`src/rtl/ws2812_board_renderer_pkg.sv`:
```
// Shared colour constants, FSM encoding and helpers for the WS2812 board renderer.
package ws2812_board_renderer_pkg;

    localparam logic [23:0] WHITE      = 24'hFFFFFF;
    localparam logic [23:0] BLUE       = 24'h0000FF;
    localparam logic [23:0] LIGHT_BLUE = 24'hFF00FF;
    localparam logic [23:0] RED        = 24'h00FF00;
    localparam logic [23:0] LIGHT_RED  = 24'h3CFF00;
    localparam logic [23:0] NONE       = 24'h000000;

    localparam int BITS_PER_LED = 24;

    typedef enum logic [1:0] {
        ST_IDLE,
        ST_LOAD,
        ST_SEND,
        ST_LATCH
    } state_t;

    function automatic int ns_to_cycles(input int ns, input int mhz);
        return ns * mhz / 1000;
    endfunction

    // GRB colour of one square; the cursor overrides everything, player beats cpu.
    function automatic logic [23:0] square_colour(input logic player, input logic cpu,
                                                  input logic king, input logic hit,
                                                  input logic [1:0] dim);
        logic [23:0] c;
        if (hit)         c = WHITE;
        else if (player) c = king ? LIGHT_BLUE : BLUE;
        else if (cpu)    c = king ? LIGHT_RED : RED;
        else             c = NONE;
        return {c[23:16] >> dim, c[15:8] >> dim, c[7:0] >> dim};
    endfunction

endpackage

```
`src/rtl/ws2812_board_renderer_if.sv`:
```
// Game-state and frame handshake bundle between the game logic and the renderer.
interface ws2812_board_renderer_if #(
    parameter int NUM_SQUARES = 32
);
    logic [NUM_SQUARES-1:0]         player_pieces;
    logic [NUM_SQUARES-1:0]         cpu_pieces;
    logic [NUM_SQUARES-1:0]         king_pieces;
    logic                           cursor_en;
    logic [$clog2(NUM_SQUARES)-1:0] cursor_sq;
    logic [1:0]                     dim;
    logic                           auto_refresh;
    logic                           start;
    logic                           busy;
    logic                           frame_done;

    modport master (
        output player_pieces, cpu_pieces, king_pieces, cursor_en, cursor_sq,
               dim, auto_refresh, start,
        input  busy, frame_done
    );

    modport slave (
        input  player_pieces, cpu_pieces, king_pieces, cursor_en, cursor_sq,
               dim, auto_refresh, start,
        output busy, frame_done
    );
endinterface

```
`src/rtl/ws2812_board_renderer_bit_tx.sv`:
```
// Single-bit WS2812 waveform generator: high for T0H/T1H, low to the bit period.
module ws2812_board_renderer_bit_tx #(
    parameter int T0H  = 40,
    parameter int T1H  = 80,
    parameter int TBIT = 125
) (
    input  logic clk,
    input  logic rst_n,
    input  logic bit_i,
    input  logic valid_i,
    output logic ready_o,
    output logic dout_o
);
    localparam int CW = $clog2(TBIT);

    logic [CW-1:0] cnt_q;
    logic          active_q;
    logic          bit_q;
    logic          dout_q;

    // A new bit accepted on the ready cycle starts with no gap.
    assign ready_o = active_q && (cnt_q == CW'(TBIT - 1));
    assign dout_o  = dout_q;

    always_ff @(posedge clk or negedge rst_n) begin
        if (!rst_n) begin
            cnt_q    <= '0;
            active_q <= 1'b0;
            bit_q    <= 1'b0;
            dout_q   <= 1'b0;
        end else begin
            if (valid_i) begin
                active_q <= 1'b1;
                bit_q    <= bit_i;
                cnt_q    <= '0;
            end else if (ready_o) begin
                active_q <= 1'b0;
            end else if (active_q) begin
                cnt_q <= cnt_q + CW'(1);
            end
            dout_q <= active_q && (cnt_q < CW'(bit_q ? T1H : T0H));
        end
    end
endmodule

```
`src/rtl/ws2812_board_renderer.sv`:
```
// WS2812 checkers-board renderer: snapshots the board, maps squares to GRB and
// streams the frame followed by the latch gap.
module ws2812_board_renderer
    import ws2812_board_renderer_pkg::*;
#(
    parameter int NUM_SQUARES     = 32,
    parameter int LEDS_PER_SQUARE = 2,
    parameter int SYS_FREQ_MHZ    = 100,
    parameter int T0H_NS          = 400,
    parameter int T1H_NS          = 800,
    parameter int BIT_PERIOD_NS   = 1250,
    parameter int LATCH_US        = 60
) (
    input  logic                    clk,
    input  logic                    rst_n,
    ws2812_board_renderer_if.slave  bus,
    output logic                    led_dout_o
);
    localparam int T0H    = ns_to_cycles(T0H_NS, SYS_FREQ_MHZ);
    localparam int T1H    = ns_to_cycles(T1H_NS, SYS_FREQ_MHZ);
    localparam int TBIT   = ns_to_cycles(BIT_PERIOD_NS, SYS_FREQ_MHZ);
    localparam int TLATCH = LATCH_US * SYS_FREQ_MHZ;
    localparam int SQW    = $clog2(NUM_SQUARES);
    localparam int SUBW   = (LEDS_PER_SQUARE > 1) ? $clog2(LEDS_PER_SQUARE) : 1;
    localparam int LW     = $clog2(TLATCH);

    state_t          state_q;
    logic            busy_q, done_q, boot_q, first_q, issued_q;
    logic [SQW-1:0]  sq_q;
    logic [SUBW-1:0] sub_q;
    logic [4:0]      bit_q;
    logic [LW-1:0]   lat_q;
    logic [23:0]     colour_d [NUM_SQUARES];
    logic [23:0]     colour_q [NUM_SQUARES];
    logic            tx_valid, tx_ready, tx_bit, led_lit, last_bit;

    for (genvar gi = 0; gi < NUM_SQUARES; gi++) begin : g_square
        assign colour_d[gi] = square_colour(bus.player_pieces[gi], bus.cpu_pieces[gi],
                                            bus.king_pieces[gi],
                                            bus.cursor_en && (bus.cursor_sq == SQW'(gi)),
                                            bus.dim);
    end

    always_ff @(posedge clk or negedge rst_n) begin
        if (!rst_n) begin
            for (int i = 0; i < NUM_SQUARES; i++) colour_q[i] <= '0;
        end else if (state_q == ST_LOAD) begin
            for (int i = 0; i < NUM_SQUARES; i++) colour_q[i] <= colour_d[i];
        end
    end

    assign led_lit  = (sub_q == SUBW'(LEDS_PER_SQUARE - 1));
    assign tx_bit   = led_lit & colour_q[sq_q][5'd23 - bit_q];
    assign last_bit = (bit_q == 5'(BITS_PER_LED - 1)) && led_lit &&
                      (sq_q == SQW'(NUM_SQUARES - 1));
    assign tx_valid = (state_q == ST_SEND) && !issued_q && (first_q || tx_ready);

    assign bus.busy       = busy_q;
    assign bus.frame_done = done_q;

    // Leaving reset in LATCH (with boot_q) guarantees a full low gap before the
    // first frame, without reporting busy or frame_done for it.
    always_ff @(posedge clk or negedge rst_n) begin
        if (!rst_n) begin
            state_q  <= ST_LATCH;
            boot_q   <= 1'b1;
            busy_q   <= 1'b0;
            done_q   <= 1'b0;
            first_q  <= 1'b0;
            issued_q <= 1'b0;
            sq_q     <= '0;
            sub_q    <= '0;
            bit_q    <= '0;
            lat_q    <= '0;
        end else begin
            done_q <= 1'b0;
            case (state_q)
                ST_IDLE: begin
                    if (bus.start) begin
                        state_q <= ST_LOAD;
                        busy_q  <= 1'b1;
                    end
                end
                ST_LOAD: begin
                    state_q  <= ST_SEND;
                    first_q  <= 1'b1;
                    issued_q <= 1'b0;
                    sq_q     <= '0;
                    sub_q    <= '0;
                    bit_q    <= '0;
                end
                ST_SEND: begin
                    if (tx_valid) begin
                        first_q <= 1'b0;
                        if (last_bit) begin
                            issued_q <= 1'b1;
                        end else if (bit_q == 5'(BITS_PER_LED - 1)) begin
                            bit_q <= '0;
                            if (led_lit) begin
                                sub_q <= '0;
                                sq_q  <= sq_q + SQW'(1);
                            end else begin
                                sub_q <= sub_q + SUBW'(1);
                            end
                        end else begin
                            bit_q <= bit_q + 5'd1;
                        end
                    end
                    if (tx_ready && issued_q) begin
                        state_q <= ST_LATCH;
                        lat_q   <= '0;
                    end
                end
                ST_LATCH: begin
                    lat_q <= lat_q + LW'(1);
                    if (lat_q == LW'(TLATCH - 2) && !boot_q) done_q <= 1'b1;
                    if (lat_q == LW'(TLATCH - 1)) begin
                        lat_q  <= '0;
                        boot_q <= 1'b0;
                        if (bus.auto_refresh && !boot_q) begin
                            state_q <= ST_LOAD;
                        end else begin
                            state_q <= ST_IDLE;
                            busy_q  <= 1'b0;
                        end
                    end
                end
                default: state_q <= ST_IDLE;
            endcase
        end
    end

    ws2812_board_renderer_bit_tx #(
        .T0H  (T0H),
        .T1H  (T1H),
        .TBIT (TBIT)
    ) u_bit_tx (
        .clk     (clk),
        .rst_n   (rst_n),
        .bit_i   (tx_bit),
        .valid_i (tx_valid),
        .ready_o (tx_ready),
        .dout_o  (led_dout_o)
    );
endmodule

```
`src/flat_wrapper.sv`:
```
// flat-port wrapper written by rule: the top's interface ports become plain ports
module ws2812_board_renderer_flat import ws2812_board_renderer_pkg::*;
#(
    parameter int NUM_SQUARES     = 32,
    parameter int LEDS_PER_SQUARE = 2,
    parameter int SYS_FREQ_MHZ    = 100,
    parameter int T0H_NS          = 400,
    parameter int T1H_NS          = 800,
    parameter int BIT_PERIOD_NS   = 1250,
    parameter int LATCH_US        = 60
)
  (clk, rst_n, led_dout_o, bus_player_pieces, bus_cpu_pieces, bus_king_pieces, bus_cursor_en, bus_cursor_sq, bus_dim, bus_auto_refresh, bus_start, bus_busy, bus_frame_done);
  ws2812_board_renderer_if #(.NUM_SQUARES(NUM_SQUARES)) bus_i ();
  input  logic clk;
  input  logic rst_n;
  output logic led_dout_o;
  input wire logic [$bits(bus_i.player_pieces)-1:0] bus_player_pieces;
  input wire logic [$bits(bus_i.cpu_pieces)-1:0] bus_cpu_pieces;
  input wire logic [$bits(bus_i.king_pieces)-1:0] bus_king_pieces;
  input wire logic [$bits(bus_i.cursor_en)-1:0] bus_cursor_en;
  input wire logic [$bits(bus_i.cursor_sq)-1:0] bus_cursor_sq;
  input wire logic [$bits(bus_i.dim)-1:0] bus_dim;
  input wire logic [$bits(bus_i.auto_refresh)-1:0] bus_auto_refresh;
  input wire logic [$bits(bus_i.start)-1:0] bus_start;
  output wire logic [$bits(bus_i.busy)-1:0] bus_busy;
  output wire logic [$bits(bus_i.frame_done)-1:0] bus_frame_done;
  assign bus_i.player_pieces = bus_player_pieces;
  assign bus_i.cpu_pieces = bus_cpu_pieces;
  assign bus_i.king_pieces = bus_king_pieces;
  assign bus_i.cursor_en = bus_cursor_en;
  assign bus_i.cursor_sq = bus_cursor_sq;
  assign bus_i.dim = bus_dim;
  assign bus_i.auto_refresh = bus_auto_refresh;
  assign bus_i.start = bus_start;
  assign bus_busy = bus_i.busy;
  assign bus_frame_done = bus_i.frame_done;
  ws2812_board_renderer #(.NUM_SQUARES(NUM_SQUARES), .LEDS_PER_SQUARE(LEDS_PER_SQUARE), .SYS_FREQ_MHZ(SYS_FREQ_MHZ), .T0H_NS(T0H_NS), .T1H_NS(T1H_NS), .BIT_PERIOD_NS(BIT_PERIOD_NS), .LATCH_US(LATCH_US)) u_core (.clk(clk), .rst_n(rst_n), .bus(bus_i), .led_dout_o(led_dout_o));
endmodule
```
`config.mk`:
```
export PLATFORM = ihp-sg13g2
export DESIGN_NAME = ws2812_board_renderer_flat
export DESIGN_NICKNAME = d
export VERILOG_FILES = /design/src/rtl/ws2812_board_renderer_pkg.sv /design/src/rtl/ws2812_board_renderer_if.sv /design/src/rtl/ws2812_board_renderer_bit_tx.sv /design/src/rtl/ws2812_board_renderer.sv /design/src/flat_wrapper.sv
export SDC_FILE = /design/constraint.sdc
export NUM_CORES = 1
export LEC_CHECK = 0
export ABC_AREA = 1
export BUFFER_PORTS_ARGS = -buffer_cell sg13g2_buf_2
export CAP_MARGIN = 20
export CELL_PAD_IN_SITES_DETAIL_PLACEMENT = 0
export CELL_PAD_IN_SITES_GLOBAL_PLACEMENT = 2
export CORE_UTILIZATION = 44
export CTS_CLUSTER_SIZE = 7
export DETAILED_ROUTE_END_ITERATION = 8
export GPL_TIMING_DRIVEN = 0
export HOLD_SLACK_MARGIN = 0.15
export PLACE_DENSITY_LB_ADDON = 0.1
export SLEW_MARGIN = 15
export SYNTH_ARGS = -nofsm -noshare
export SYNTH_HDL_FRONTEND = slang
export SYNTH_HIERARCHICAL = 1
export SYNTH_SLANG_ARGS = --single-unit
```
`constraint.sdc`:
```
create_clock -name clk -period 2.33 [get_ports clk]
set_input_delay 0.1165 -clock clk [delete_from_list [all_inputs] [get_ports clk]]
set_output_delay 0.1165 -clock clk [all_outputs]
set_load 0.03 [all_outputs]
```
[Word-level counts from Yosys, hierarchy flattened]
Index checks and enable logic that the tools add are counted.
Word-level totals
  memories: 0
  flip-flop bits (word level): 809
  bits in read-only memories: 0
  logic and storage cells: 467
  bits in writable memories: 0
  bits in latches: 0
Cells by class
  divide/modulo/power cells: 0
  muxes and demuxes: 204
  bitwise gates (word level): 2
  add/sub/neg operators: 6
  shift operators: 96
  reduce and logical (&&, ||, !) cells: 61
  magnitude comparators: 3
  eq/ne operators: 49
  multiply operators: 0
Operators by type and width (number)
  2-to-1 mux 24 bit: 130
  >> shifter 8 x 2 -> 8 bit: 96
  2-to-1 mux 22 bit: 32
  binary-select mux 24 bit (select 5 bit): 1
  equality test 5 bit (second input constant): 18
  logical AND 1 bit: 41
  equality test 5 x 4 -> 1 bit (second input constant): 8
  2-to-1 mux 5 bit: 7
  2-to-1 mux 7 bit: 4
  equality test 13 bit (second input constant): 2
  2-to-1 mux 13 bit: 2
  one-hot mux 13 bit (2 select lines): 1
  equality test 5 x 3 -> 1 bit (second input constant): 4
  one-hot mux 5 bit (2 select lines): 2
  2-to-1 mux 1 bit: 16
  adder 13 x 1 -> 13 bit (second input constant): 1
  != test 2 x 1 -> 1 bit (second input constant): 6
  adder 5 x 1 -> 5 bit (second input constant): 2
  equality test 5 x 2 -> 1 bit (second input constant): 2
  nonzero test 2 bit: 5
  AND reduction 3 bit: 3
  != test 2 bit (second input constant): 4
  one-hot mux 1 bit (2 select lines): 4
  one-hot mux 2 bit (4 select lines): 1
  21 further kinds: 29

[Logic depth before layout (Yosys ltp)]
Gate-level depths: netlist of the first run.
  word-level depth: 7
  gate-level depth with buffers: 19
  depth with buffers taken out: 16

[By module]
The synthesis of the first run kept the hierarchy.
By module, submodules not included
  ws2812_board_renderer: instances 1, sequential area each 26600.9 um2, area an instance 52070.7 um2, cells an instance 3625
  ws2812_board_renderer_bit_tx: instances 1, sequential area each 489.9 um2, area an instance 954.3 um2, cells an instance 63

[Worst setup path after synthesis of the first run]
OpenSTA, ideal clock, no wires.
  path kind: reg2reg
  start point: register u_core.u_bit_tx.cnt_q[3]
  end point: register u_core.sq_q[3]
  path slack: 885 ps
  cell stages (with the launch flop): 18
  arrival: 1317 ps
  buffers on the path: 1
  setup time: 128 ps
  cell sequence: dfrbpq_1 -> nand2_1 -> nor2_2 -> nand2_2 -> nor2_1 -> inv_1 -> a21oi_2 -> nand2_2 -> nand2_2 -> nand2_2 -> buf_8 -> inv_8 -> o21ai_1 -> a21oi_2 -> inv_4 -> nor2_2 -> nand3_1 -> o21ai_1
On the way
  cells in the longest elaborated chain, start to end: 6
Ends and longest elaborated chain
  from (decl): RTL line ws2812_board_renderer_bit_tx.sv:16  | logic [CW-1:0] cnt_q;
  from (signal assigned): RTL line ws2812_board_renderer_bit_tx.sv:39  | cnt_q <= cnt_q + CW'(1);
  equality test 7 bit: RTL line ws2812_board_renderer_bit_tx.sv:22  | assign ready_o = active_q && (cnt_q == CW'(TBIT - 1));
  logical AND 1 bit: RTL line ws2812_board_renderer_bit_tx.sv:22
  named net u_core.tx_ready: RTL line ws2812_board_renderer.sv:35  | logic tx_valid, tx_ready, tx_bit, led_lit, last_bit;
  logical OR 1 bit: RTL line ws2812_board_renderer.sv:56  | assign tx_valid = (state_q == ST_SEND) && !issued_q && (first_q || tx_ready);
  logical AND 1 bit: RTL line ws2812_board_renderer.sv:56
  != test 2 x 1 -> 1 bit (no line)
  AND reduction 5 bit (no line)
  to (signal assigned): RTL line ws2812_board_renderer.sv:101  | sq_q <= sq_q + SQW'(1);
  to (decl): RTL line ws2812_board_renderer.sv:29  | logic [SQW-1:0] sq_q;
The timed path passes the listed nets, and every way through them passes these cells.
A chain may end at the register's enable or synchronous reset.

[Worst setup path after layout of the first run]
  start point: register u_core.sq_q[1]
  end point: register u_core.u_bit_tx.bit_q
On the way
  cells in the longest elaborated chain, start to end: 7
Ends and longest elaborated chain
  inverter 5 -> 6 bit (implied by the code): RTL line ws2812_board_renderer.sv:53  | assign tx_bit = led_lit & colour_q[sq_q][5'd23 - bit_q];
  binary-select mux 24 bit (select 5 bit): RTL line ws2812_board_renderer.sv:53
  2-to-1 mux 24 bit (implied by the code) (2 in series): RTL line ws2812_board_renderer.sv:53
  binary-select mux 1 bit (select 5 bit): RTL line ws2812_board_renderer.sv:53
  2-to-1 mux 1 bit (implied by the code): RTL line ws2812_board_renderer.sv:53
  AND 1 bit: RTL line ws2812_board_renderer.sv:53
  named net u_core.tx_bit: RTL line ws2812_board_renderer.sv:35
  to (signal assigned): RTL line ws2812_board_renderer_bit_tx.sv:34  | bit_q <= bit_i;
  to (decl): RTL line ws2812_board_renderer_bit_tx.sv:18  | logic bit_q;
The timed path passes the listed nets, and every way through them passes these cells. The select of a mux whose other input is x is not followed.

==> results of run 1 <==
[final cells by class]
cell class                 count  area (um2)  area share
sequential                   553       27100       0.425
multi-input combinational   2407       20700       0.325
timing repair buffer         479        5590      0.0877
clock buffer                  97        4400      0.0691
buffer                       261        3270      0.0513
inverter                     467        2680      0.0420
[registers in the layout (all words and copies together), names as in the netlist]
name,count
u_core/bit_q,5
u_core/state_q,2
u_core/bus.busy,1
u_core/first_q,1
u_core/u_bit_tx/cnt_q,7
u_core/issued_q,1
u_core/u_bit_tx/active_q,1
u_core/lat_q,13
u_core/boot_q,1
u_core/bus.frame_done,1
u_core/led_lit,1
u_core/u_bit_tx/bit_q,1
u_core/sq_q,5
u_core/u_bit_tx/dout_o,1
u_core/colour_q,512
[worst max-delay path by stage]
stage                                                     from                                 to  cells past startpoint
after global placement                                   rst_n    u_core/colour_q[77]$_DFFE_PN0P_                      1
after detailed placement            u_core/sq_q[2]$_DFFE_PN0P_  u_core/u_bit_tx/bit_q$_DFFE_PN0P_                     19
final                               u_core/sq_q[1]$_DFFE_PN0P_  u_core/u_bit_tx/bit_q$_DFFE_PN0P_                     18
after floorplan           u_core/u_bit_tx/cnt_q[3]$_DFFE_PN0P_         u_core/sq_q[3]$_DFFE_PN0P_                     17
after CTS                           u_core/sq_q[2]$_DFFE_PN0P_  u_core/u_bit_tx/bit_q$_DFFE_PN0P_                     19
after global routing                u_core/sq_q[2]$_DFFE_PN0P_  u_core/u_bit_tx/bit_q$_DFFE_PN0P_                     20
[report_power, final]
| group | switching, mW | internal (mW) | total [mW] |
|---|---|---|---|
| clock network | 3.20 | 6.04 | 9.25 |
| registers | 0.0371 | 12.0 | 12.0 |
| logic | 0.619 | 0.269 | 0.889 |
[Yosys cell counts (all sizes together) (11+ instances only)]
master / count
nand2: 778
o21ai: 577
dfrbpq: 553
inv: 467
nor2: 265
buf: 261
nand3: 246
a21oi: 220
a21o: 71
a22oi: 69
nand2b: 66
nor3: 50
nor2b: 30
nand3b: 11
[metal layers]
layer,GRT usage,share of wire,routed length [um]
Metal3,0.325,0.45,103000
Metal2,0.424,0.39,89600
Metal4,0.0491,0.14,31200
Metal5,0.00995,0.020,4660
[metrics by stage]
step	util	power, mW
CTS	0.530	22.0
detailed placement	0.471	12.9
floorplan	-	12.4
finish	0.534	22.2
global placement	0.453	13.1
global route	0.534	22.5
[kinds of logic after synthesis]
group	count (synthesis)	synth area share
xor+xnor	1	0.000274
mux	2	0.000684
compound gates	937	0.168
simple gates	1467	0.220
flops	553	0.511
buf+inv	728	0.100
[worst min-delay path: stages]
cell and delay [ps]:
buf_2 60, inv_1 40, nor3_1 60, a21oi_1 110
a22oi_1 80
[repair_timing]
action                     4_1_cts  5_1_grt
pin swaps                       18       22
setup endpoints to repair      424       93
hold endpoints to repair       107        0
resized for setup              276       66
hold buffers                    60        0
setup buffers                    8        1
==> metrics.txt, run 1 <==
Cells on Worst Hold Path 5; CP max FO 8; leakage power 3890 nW; peak supply drop 26.0 mV; Finished Layout Cells 4264; Worst R2R End u_core/u_bit_tx/bit_q$_DFFE_PN0P_; vias in the first global route ~30000; post-route cell area 63700 um2; H-tree depth 4; Ys Warns 5; WP data required 2560 ps; startpoint types flop; synthesized area 53000 um2; max-fanout violation count 1; Relative slew margins 0.759; Port Buf Inserts 104; Post-Route WL 229000 um; max_cap viols 0; clock buffer count from CTS 96; I/O pins 111; Final Skew 6.95 ps; Worst Reg-to-Reg Cells 18; Synth Register Bits approximately 550; share of post-route cells with drive strength above 1 0.125; Crit-path slowest cell inv_1; Unique masters post-synth 33; starting density of the core 0.445; min-delay worst type in -> reg; NumNets Final 4373; row count 91; fin worst setup slack -219 ps; Syn Inst Count 3688; Vias around 32000; routability cong. 0.600; CTS clock-pin slew for the worst setup and hold paths ~30 ps; Final Hold Fails 0; hold path endpoint u_core/colour_q[141]$_DFFE_PN0P_; Main synth FF type dfrbpq_1; WHS between 150 and 200 ps; most frequent cells in the layout nand2_1 (761), o21ai_1 (577), dfrbpq_1 (551); largest cells by area after synthesis dfrbpq_1 (51%), nand2_1 (10%), o21ai_1 (9.9%), inv_1 (4.6%), nand3_1 (4.2%); dpl ws -1730 ps; sequential area share after synthesis 0.511; Worst Setup End Kind flop; via/cell ratio 7.44; critical path's top delay family simple AND/OR/NAND/NOR gates; Reg2Reg Setup Slack -220 ps; Well Taps 0; cell mode on critical path nand3_1; CTS root buf buf_16; First-pass DRT Iterations 5; CTS tree done; final setup fails 1; total core area 119000 um2; Worst Path Arrival 2780 ps; placed cell count approximately 4100; RSZ-0062 raised after global routing true; outcome complete, but fails checks; commonest non-fill, non-tap cell in the layout nand2_1; P&R area growth vs syn 20.1%; failing checks fanout limit, setup timing; fin crit share 1.09; clk buf depth 3; clk sink count about 550; wire per inst 53.6 um; Crit Path Category reg -> reg; first-pass GRT wire length around 300000 um; Slew Limit Fails 0; Placed Area 56200 um2; reg-to-reg critical path startpoint u_core/sq_q[1]$_DFFE_PN0P_; fraction of synthesized cell area taken by the top area cell type 0.511; Synth area leader dfrbpq_1; largest net degree at the start of global routing 17; Fmax 392 MHz; Worst-Margin Slew roughly 600 ps; minimum clock period around 2500 ps; Critical Path, Cell by Cell buf_8, buf_16, nor2_2, buf_8, buf_1, inv_1, nor2_1, nor2_1, nand3_1, nand3_1, nand3_1, nand2_1, nor2b_2, nor2_2, nand2_2, nand3_1, a21oi_2, mux2_1; Die ar. 146000 um2; Synthesized Nets 3796; initial antenna violation count 2; Fin Setup TNS -219 ps; Final ANT Viol Nets 0; Die Wd 382 um; DRC 0; Avg Inst Size Synth 14.4 um2; Filler cells 6848; power density over the cells around 350 nW/um2; HPWL Detailed 185000 um; 1st-iter DRT viols approximately 3700; slowest stage delay, CP 400 ps; Worst-Skew Late Latency 350 ps; Die Y ~380 um; Critical path buffers and inverters 5; Total GRT Usage 0.199; Diodes inserted 0; worst hold start bus_cpu_pieces[26]; Remaining Overflow, GRT 0
No activity file was read; power rests on OpenSTA's default activity.
==> inputs of run 2 (changes only) <==
BUFFER_PORTS_ARGS = -buffer_cell sg13g2_buf_4   (was -buffer_cell sg13g2_buf_2)
SYNTH_HIERARCHICAL = default   (was 1)
==> run 2 against run 1 <==
The flow still finishes with violations (fanout limit, setup timing). Utilization up 0.58 points. Flip-flop and latch count unchanged. Global-route usage increased by 1.5 points. Highest routed layer unchanged. Clock power increased by 0.5%.
==> metrics.txt, run 2 <==
Final Skew 5.68 ps (-1.27 ps); DRC 0 (unchanged); Critical Path, Cell by Cell buf_2, buf_2, buf_4, buf_2, buf_2, a21oi_1, o21ai_1, nand3_1, nand3_1, nand2_1, nand2_1, nand3_1, nand2_1, nor2_1, nor2_1, nand2_1, nand2_1, nand3_1, nand2_1; Die Wd 380 um (-0.58%); count leader, synth nand2_1; outcome complete, but fails checks; most frequent cells in the layout nand2_1 (755), o21ai_1 (688), dfrbpq_1 (552); clock buffer count from CTS 96 (unchanged); minimum clock period 2410 ps (-138 ps); total power 44.7 mW (+100%); CTS clock-pin slew for the worst setup and hold paths 30 ps (about the same); Slew Limit Fails 0 (unchanged); First-pass DRT Iterations 5 (unchanged); Main synth FF type dfrbpq_1; Largest register FFs 512 (unchanged); final core occ 0.540 (+0.00582); I/O pins 111 (unchanged); final setup fails 1 (unchanged); routability cong. 0.582 (-3.1%); Synth area leader dfrbpq_1; P&R area growth vs syn 21.0%; initial antenna violation count 3 (+1); Die ar. 144000 um2 (-1.1%); Worst-Skew Late Latency 340 ps (about the same); starting density of the core 0.447 (+0.00174); Die Y 380 um (-0.58%); Diodes inserted 0 (unchanged); cell mode on critical path nand2_1; Port Buf Inserts 107 (+2.9%); Total GRT Usage 0.214 (+0.0154); Crit Path Category reg -> reg; failing checks fanout limit, setup timing; startpoint types flop; fin crit share 1.03 (-0.0591); Crit-path slowest cell buf_2; Well Taps 0 (unchanged); Final Hold Fails 0 (unchanged); Syn Inst Count 3634 (-1.5%); via/cell ratio 7.66 (+3.0%); HPWL Detailed 195000 um (+5.1%); share of post-route cells with drive strength above 1 0.125 (+0.000439); Worst Path Arrival 2630 ps (-150 ps); min-delay worst type in -> reg; Synthesized Nets 3742 (-1.4%); first-pass GRT wire length 313000 um (+4.3%); fraction of synthesized cell area taken by the top area cell type 0.517 (+0.00652); largest net degree at the start of global routing 17 (unchanged); Post-Route WL 244000 um (+6.7%); NumNets Final 4326 (-1.1%); peak supply drop 25.9 mV (-0.46%); Unique masters post-synth 30 (-9.1%); clk buf depth 3 (unchanged); CTS root buf buf_16; power density over the cells 705 nW/um2 (+100%); H-tree depth 4 (unchanged); Relative slew margins 0.760 (+0.00122); sequential area share after synthesis 0.517 (+0.00652); CP max FO 8 (unchanged); Synth Register Bits 553 (unchanged); Avg Inst Size Synth 14.4 um2 (+0.20%); synthesized area 52400 um2 (-1.3%); Ys Warns 1 (-4); WP data required 2550 ps (about the same); Remaining Overflow, GRT 0 (unchanged); vias in the first global route 29400 (-0.57%); slowest stage delay, CP 280 ps (-120 ps); Vias 32300 (+1.9%); leakage power 3760 nW (-3.6%); row count 90 (-1.1%); largest cells by area after synthesis dfrbpq_1 (52%), o21ai_1 (12%), nand2_1 (10%), inv_1 (4.7%), nand3_1 (4.4%); clk sink count 553 (unchanged); Worst Setup End Kind flop; Final ANT Viol Nets 0 (unchanged); fin worst setup slack -81.2 ps (+138 ps); Top reg by flops u_core.colour_q; most frequent cells after synthesis nand2_1 (756), o21ai_1 (688), dfrbpq_1 (553); 1st-iter DRT viols 4497 (+20%); Fmax 415 MHz (+5.7%); Filler cells 6705 (-2.1%); commonest non-fill, non-tap cell in the layout nand2_1; Worst-Margin Slew 602 ps (-3.07 ps); max_cap viols 0 (unchanged); total core area 117000 um2 (-1.6%); Largest regs u_core.colour_q: 512 flops, u_core.lat_q: 13 flops, u_core.u_bit_tx.cnt_q: 7 flops; max-fanout violation count 1 (unchanged); CTS tree done; wire per inst 57.9 um (+7.8%)
==> run 2: path summary, 6_finish.rpt <==
path / to / cells after the start / startpoint / slack, ps
min in group asynchronous: u_core.colour_q[6]$_DFFE_PN0P_ / 3 / rst_n / 390
max: u_core.u_bit_tx.bit_q$_DFFE_PN0P_ / 19 / u_core.sq_q[0]$_DFFE_PN0P_ / -80
max reg2reg: u_core.u_bit_tx.bit_q$_DFFE_PN0P_ / 19 / u_core.sq_q[0]$_DFFE_PN0P_ / -80
max in group asynchronous: u_core.colour_q[701]$_DFFE_PN0P_ / 6 / rst_n / 900
min reg2reg: u_core.colour_q[445]$_DFFE_PN0P_ / 2 / u_core.colour_q[445]$_DFFE_PN0P_ / 290
min: u_core.colour_q[573]$_DFFE_PN0P_ / 5 / bus_cpu_pieces[8] / 180
==> run 2: where the power goes <==
part	internal (mW)	switching, mW	total [mW]
clock	6.04	3.25	9.30
combinational	4.83	10.8	15.6
sequential	18.5	1.28	19.8
total	29.4	15.3	44.7
==> run 2: cells by family after synthesis <==
| group | Yosys count | synth area share |
|---|---|---|
| and+or+nand+nor | 1320 | 0.200 |
| AOI/OAI and AO/OA | 1012 | 0.182 |
| buffers and inverters | 745 | 0.0986 |
| DFF | 553 | 0.517 |
| muxes | 3 | 0.00104 |
| xor gates and xnor gates | 1 | 0.000277 |
==> run 2: what timing repair did <==
item	CTS	global route
pin swaps	11	21
hold buffers	72	0
setup endpoints to repair	460	208
gates resized for setup	255	90
hold endpoints to repair	164	0
setup buffers	1	0
==> run 2: worst max-delay path: cells and delay by family, from the launching register on <==
| kind | cells | cell delay (ps) |
|---|---|---|
| AOI/OAI and AO/OA | 2 | 140 |
| buffers and inverters | 5 | 820 |
| DFF | 1 | 170 |
| and+or+nand+nor | 12 | 1160 |
==> run 2: metal layers <==
| metal | vias up | GRT usage | wire length (um) | share of wire |
|---|---|---|---|---|
| Metal1 | 13400 | - | - | - |
| Metal2 | 15500 | 0.435 | 89900 | 0.37 |
| Metal3 | 2919 | 0.357 | 110000 | 0.45 |
| Metal4 | 420 | 0.0597 | 36500 | 0.15 |
| Metal5 | - | 0.0157 | 7220 | 0.030 |
==> run 2: cell type report <==
type / count / area (um2) / area share
Timing Repair Buffer: 487 / 6230 / 0.0984
Buffer: 281 / 2920 / 0.0461
Multi-Input combinational cell: 2336 / 20100 / 0.318
Inverter: 463 / 2560 / 0.0405
Clock buffer: 97 / 4400 / 0.0695
Sequential cell: 553 / 27100 / 0.428
==> run 2: per-stage QoR <==
step | hold WS [ps] | instance area, um2 | setup WS, ps | instances | TNS, ps
6_report | 185 | 63300 | -81.2 | 4217 | -81.2
5_1_grt | 173 | 63300 | -11.9 | 4217 | -11.9
4_1_cts | 153 | 62800 | -49.2 | 4218 | -49.2
3_5_place_dp | 279 | 56100 | -1500 | 4048 | -235840
3_3_place_gp | 277 | 53900 | -1840 | 3741 | -824770
2_1_floorplan | 214 | 52400 | 903 | 3634 | 0
==> inputs of run 3 (changes only) <==
ABC_AREA = default   (was 1)
CORE_UTILIZATION = 46   (was 44)
GPL_ROUTABILITY_DRIVEN = 1   (was default)
==> run 3 against run 2 <==
The flow still finishes with violations (fanout limit, setup timing). Die area decreased by 6.7%. Utilization is 1.5 points higher. Wire length down 21%. First-iteration DRC count shrank 36%. Count of clock-buffer cells in the layout did not move. Cell area is 4.4% lower. Combinational power decreased by 94%.
==> metrics.txt, run 3 <==
Relative slew margins 0.776 (+0.0166); Main synth FF type dfrbpq_1; CP max FO 8 (unchanged); final setup fails 1 (unchanged); Worst Reg-to-Reg Cells 13 (-6); sequential area share after synthesis 0.534 (+0.0171); startpoint types flop; 1st-iter DRT viols 2877 (-36%); power density over the cells 363 nW/um2 (-49%); Vias 26500 (-18%); Worst Setup End Kind flop; Synth Register Bits 553 (unchanged); Top reg by flops u_core.colour_q; Largest register FFs 512 (unchanged); I/O pins 111 (unchanged); fin crit share 1.00 (-0.0319); Worst-Skew Late Latency 370 ps (+30 ps); wire per inst 56.9 um (-1.7%); Final ANT Viol Nets 0 (unchanged); share of post-route cells with drive strength above 1 0.0922 (-0.0328); Largest regs u_core.colour_q: 512 flops, u_core.lat_q: 13 flops, u_core.u_bit_tx.cnt_q: 7 flops; CTS clock-pin slew for the worst setup and hold paths 30 ps (about the same); most frequent cells in the layout dfrbpq_1 (553), o21ai_1 (522), buf_1 (476); Unique masters post-synth 37 (+23%); max_cap viols 0 (unchanged); first-pass GRT wire length 253000 um (-19%); dpl ws -1440 ps (+54.2 ps); CTS tree done; largest net degree at the start of global routing 17 (unchanged); Slew Limit Fails 0 (unchanged); most frequent cells after synthesis dfrbpq_1 (553), o21ai_1 (522), nand2_1 (472); max-fanout violation count 1 (unchanged); fin worst setup slack -6.94 ps (+74.3 ps); clk sink count 553 (unchanged); Total GRT Usage 0.182 (-0.0328); Die Y 367 um (-3.4%); CTS root buf buf_16; peak supply drop 10.4 mV (-60%); Cells on Worst Hold Path 4 (-1); vias in the first global route 25200 (-14%); Die Wd 367 um (-3.4%); clk buf depth 3 (unchanged); Syn Inst Count 2817 (-22%); P&R area growth vs syn 19.5%; initial antenna violation count 1 (-2); failing checks fanout limit, setup timing; Final Skew 53.6 ps (+47.9 ps); grt Metal4 use 0.0313 (-0.0283); DRC 0 (unchanged); Remaining Overflow, GRT 0 (unchanged); Post-Route WL 192000 um (-21%); NumNets Final 3482 (-20%); row count 87 (-3.3%); WP data required 2510 ps (-40 ps); Ys Warns 1 (unchanged); Worst Path Arrival 2520 ps (-110 ps); min-delay worst type in -> reg; leakage power 3510 nW (-6.5%); final core occ 0.555 (+0.0148); grt peak-use layer Metal2; Well Taps 0 (unchanged); Diodes inserted 0 (unchanged); Synth area leader dfrbpq_1; commonest non-fill, non-tap cell in the layout dfrbpq_1; RSZ-0062 raised after global routing true; Die ar. 135000 um2 (-6.7%); starting density of the core 0.465 (+0.0181); H-tree depth 4 (unchanged); total core area 109000 um2 (-7.0%); routability cong. 0.563 (-3.2%); Avg Inst Size Synth 18.0 um2 (+25%); Final Hold Fails 0 (unchanged); Synthesized Nets 2925 (-22%); Fmax 428 MHz (+3.2%); outcome complete, but fails checks; HPWL Detailed 152000 um (-22%); via/cell ratio 7.86 (+2.6%); Metal3 GRT Util 0.301 (-0.0558); fraction of synthesized cell area taken by the top area cell type 0.534 (+0.0171); largest cells by area after synthesis dfrbpq_1 (53%), o21ai_1 (9.3%), mux4_1 (9.3%), nand2_1 (6.8%), buf_1 (3.6%); synthesized area 50700 um2 (-3.2%); minimum clock period 2340 ps (-74.3 ps); First-pass DRT Iterations 5 (unchanged); Port Buf Inserts 77 (-28%); grt Metal2 use 0.399 (-0.0358); clock buffer count from CTS 96 (unchanged); count leader, synth dfrbpq_1; Worst-Margin Slew 561 ps (-41.6 ps); Crit Path Category reg -> reg
==> run 3: cell types whose count changed after synthesis, sizes merged, moves of 27 or more <==
cell | previous run | this run
nand3 | 252 | 27
mux2 | 3 | 55
inv | 463 | 85
buf | 282 | 314
nor3 | 74 | 22
nand2 | 766 | 474
o21ai | 688 | 522
nand2b | 50 | 23
mux4 | 0 | 124
and2 | 3 | 34
==> run 3: final timing paths <==
| path | start | endpoint | slack, ps |
|---|---|---|---|
| setup / recovery | u_core.sq_q[1]$_DFFE_PN0P_ | u_core.u_bit_tx.bit_q$_DFFE_PN0P_ | -7 |
| hold / removal | bus_king_pieces[31] | u_core.colour_q[21]$_DFFE_PN0P_ | 210 |
| setup reg to reg | u_core.sq_q[1]$_DFFE_PN0P_ | u_core.u_bit_tx.bit_q$_DFFE_PN0P_ | -7 |
| hold reg to reg | u_core.colour_q[372]$_DFFE_PN0P_ | u_core.colour_q[372]$_DFFE_PN0P_ | 280 |
| max in group asynchronous | rst_n | u_core.colour_q[414]$_DFFE_PN0P_ | 780 |
| min in group asynchronous | rst_n | u_core.colour_q[764]$_DFFE_PN0P_ | 520 |
==> run 3: worst max-delay path: stages, from the launching register on <==
cell and delay [ps]:
dfrbpq_1 170, buf_2 100, buf_4 150, buf_8 140
buf_8 110, buf_8 100, mux4_1 120, mux2_1 110
nor2_1 40, o21ai_1 250, nand4_1 410, nand3b_1 210
a21oi_1 120, a221oi_1 160
==> run 3: cells by family after synthesis <==
kind of cell | Yosys count | synth area share
AOI/OAI and AO/OA | 860 | 0.162
DFF | 553 | 0.534
xor gates and xnor gates | 19 | 0.00544
buffers and inverters | 399 | 0.0606
muxes | 179 | 0.113
and+or+nand+nor | 807 | 0.124
==> run 3: report_power, final <==
group          total (mW)  internal, mW  switching, mW
registers            11.9          11.8         0.0215
logic               0.898         0.311          0.587
clock network        9.21          6.04           3.16
==> run 3: routing by layer <==
layer / up-vias / wire (um)
Metal4: 190 / 20400
Metal2: 13100 / 81500
Metal3: 1815 / 87000
Metal1: 11500 / -
Metal5: - / 2940
==> run 3: timing repair <==
item / in CTS / in global routing
setup buffers: 1 / 0
hold buffers: 83 / 19
endpoints found under the setup margin: 99 / 15
resized for setup: 71 / 58
hold endpoints to repair: 228 / 83
pin swaps: 2 / 7
==> run 3: area by class of cell <==
type / instances / area, um2
multi-input combinational: 1865 / 20600
inverter: 85 / 468
fill: 5795 / 48500
clock buffer: 97 / 4400
buffer: 313 / 2710
timing repair buffer: 460 / 5330
sequential: 553 / 27100
==> run 3: metrics by stage <==
stage	instance area [um2]	power [mW]	cells	setup TNS, ps	hold WS (ps)
detailed placement	53800	12.7	3174	-15310	275
finish	60500	22.0	3373	-6.94	213
floorplan	50700	12.2	2817	0	196
global route	60500	22.3	3373	-42.9	152
global placement	51800	12.8	2894	-806100	269
CTS	59900	21.8	3355	-159	152
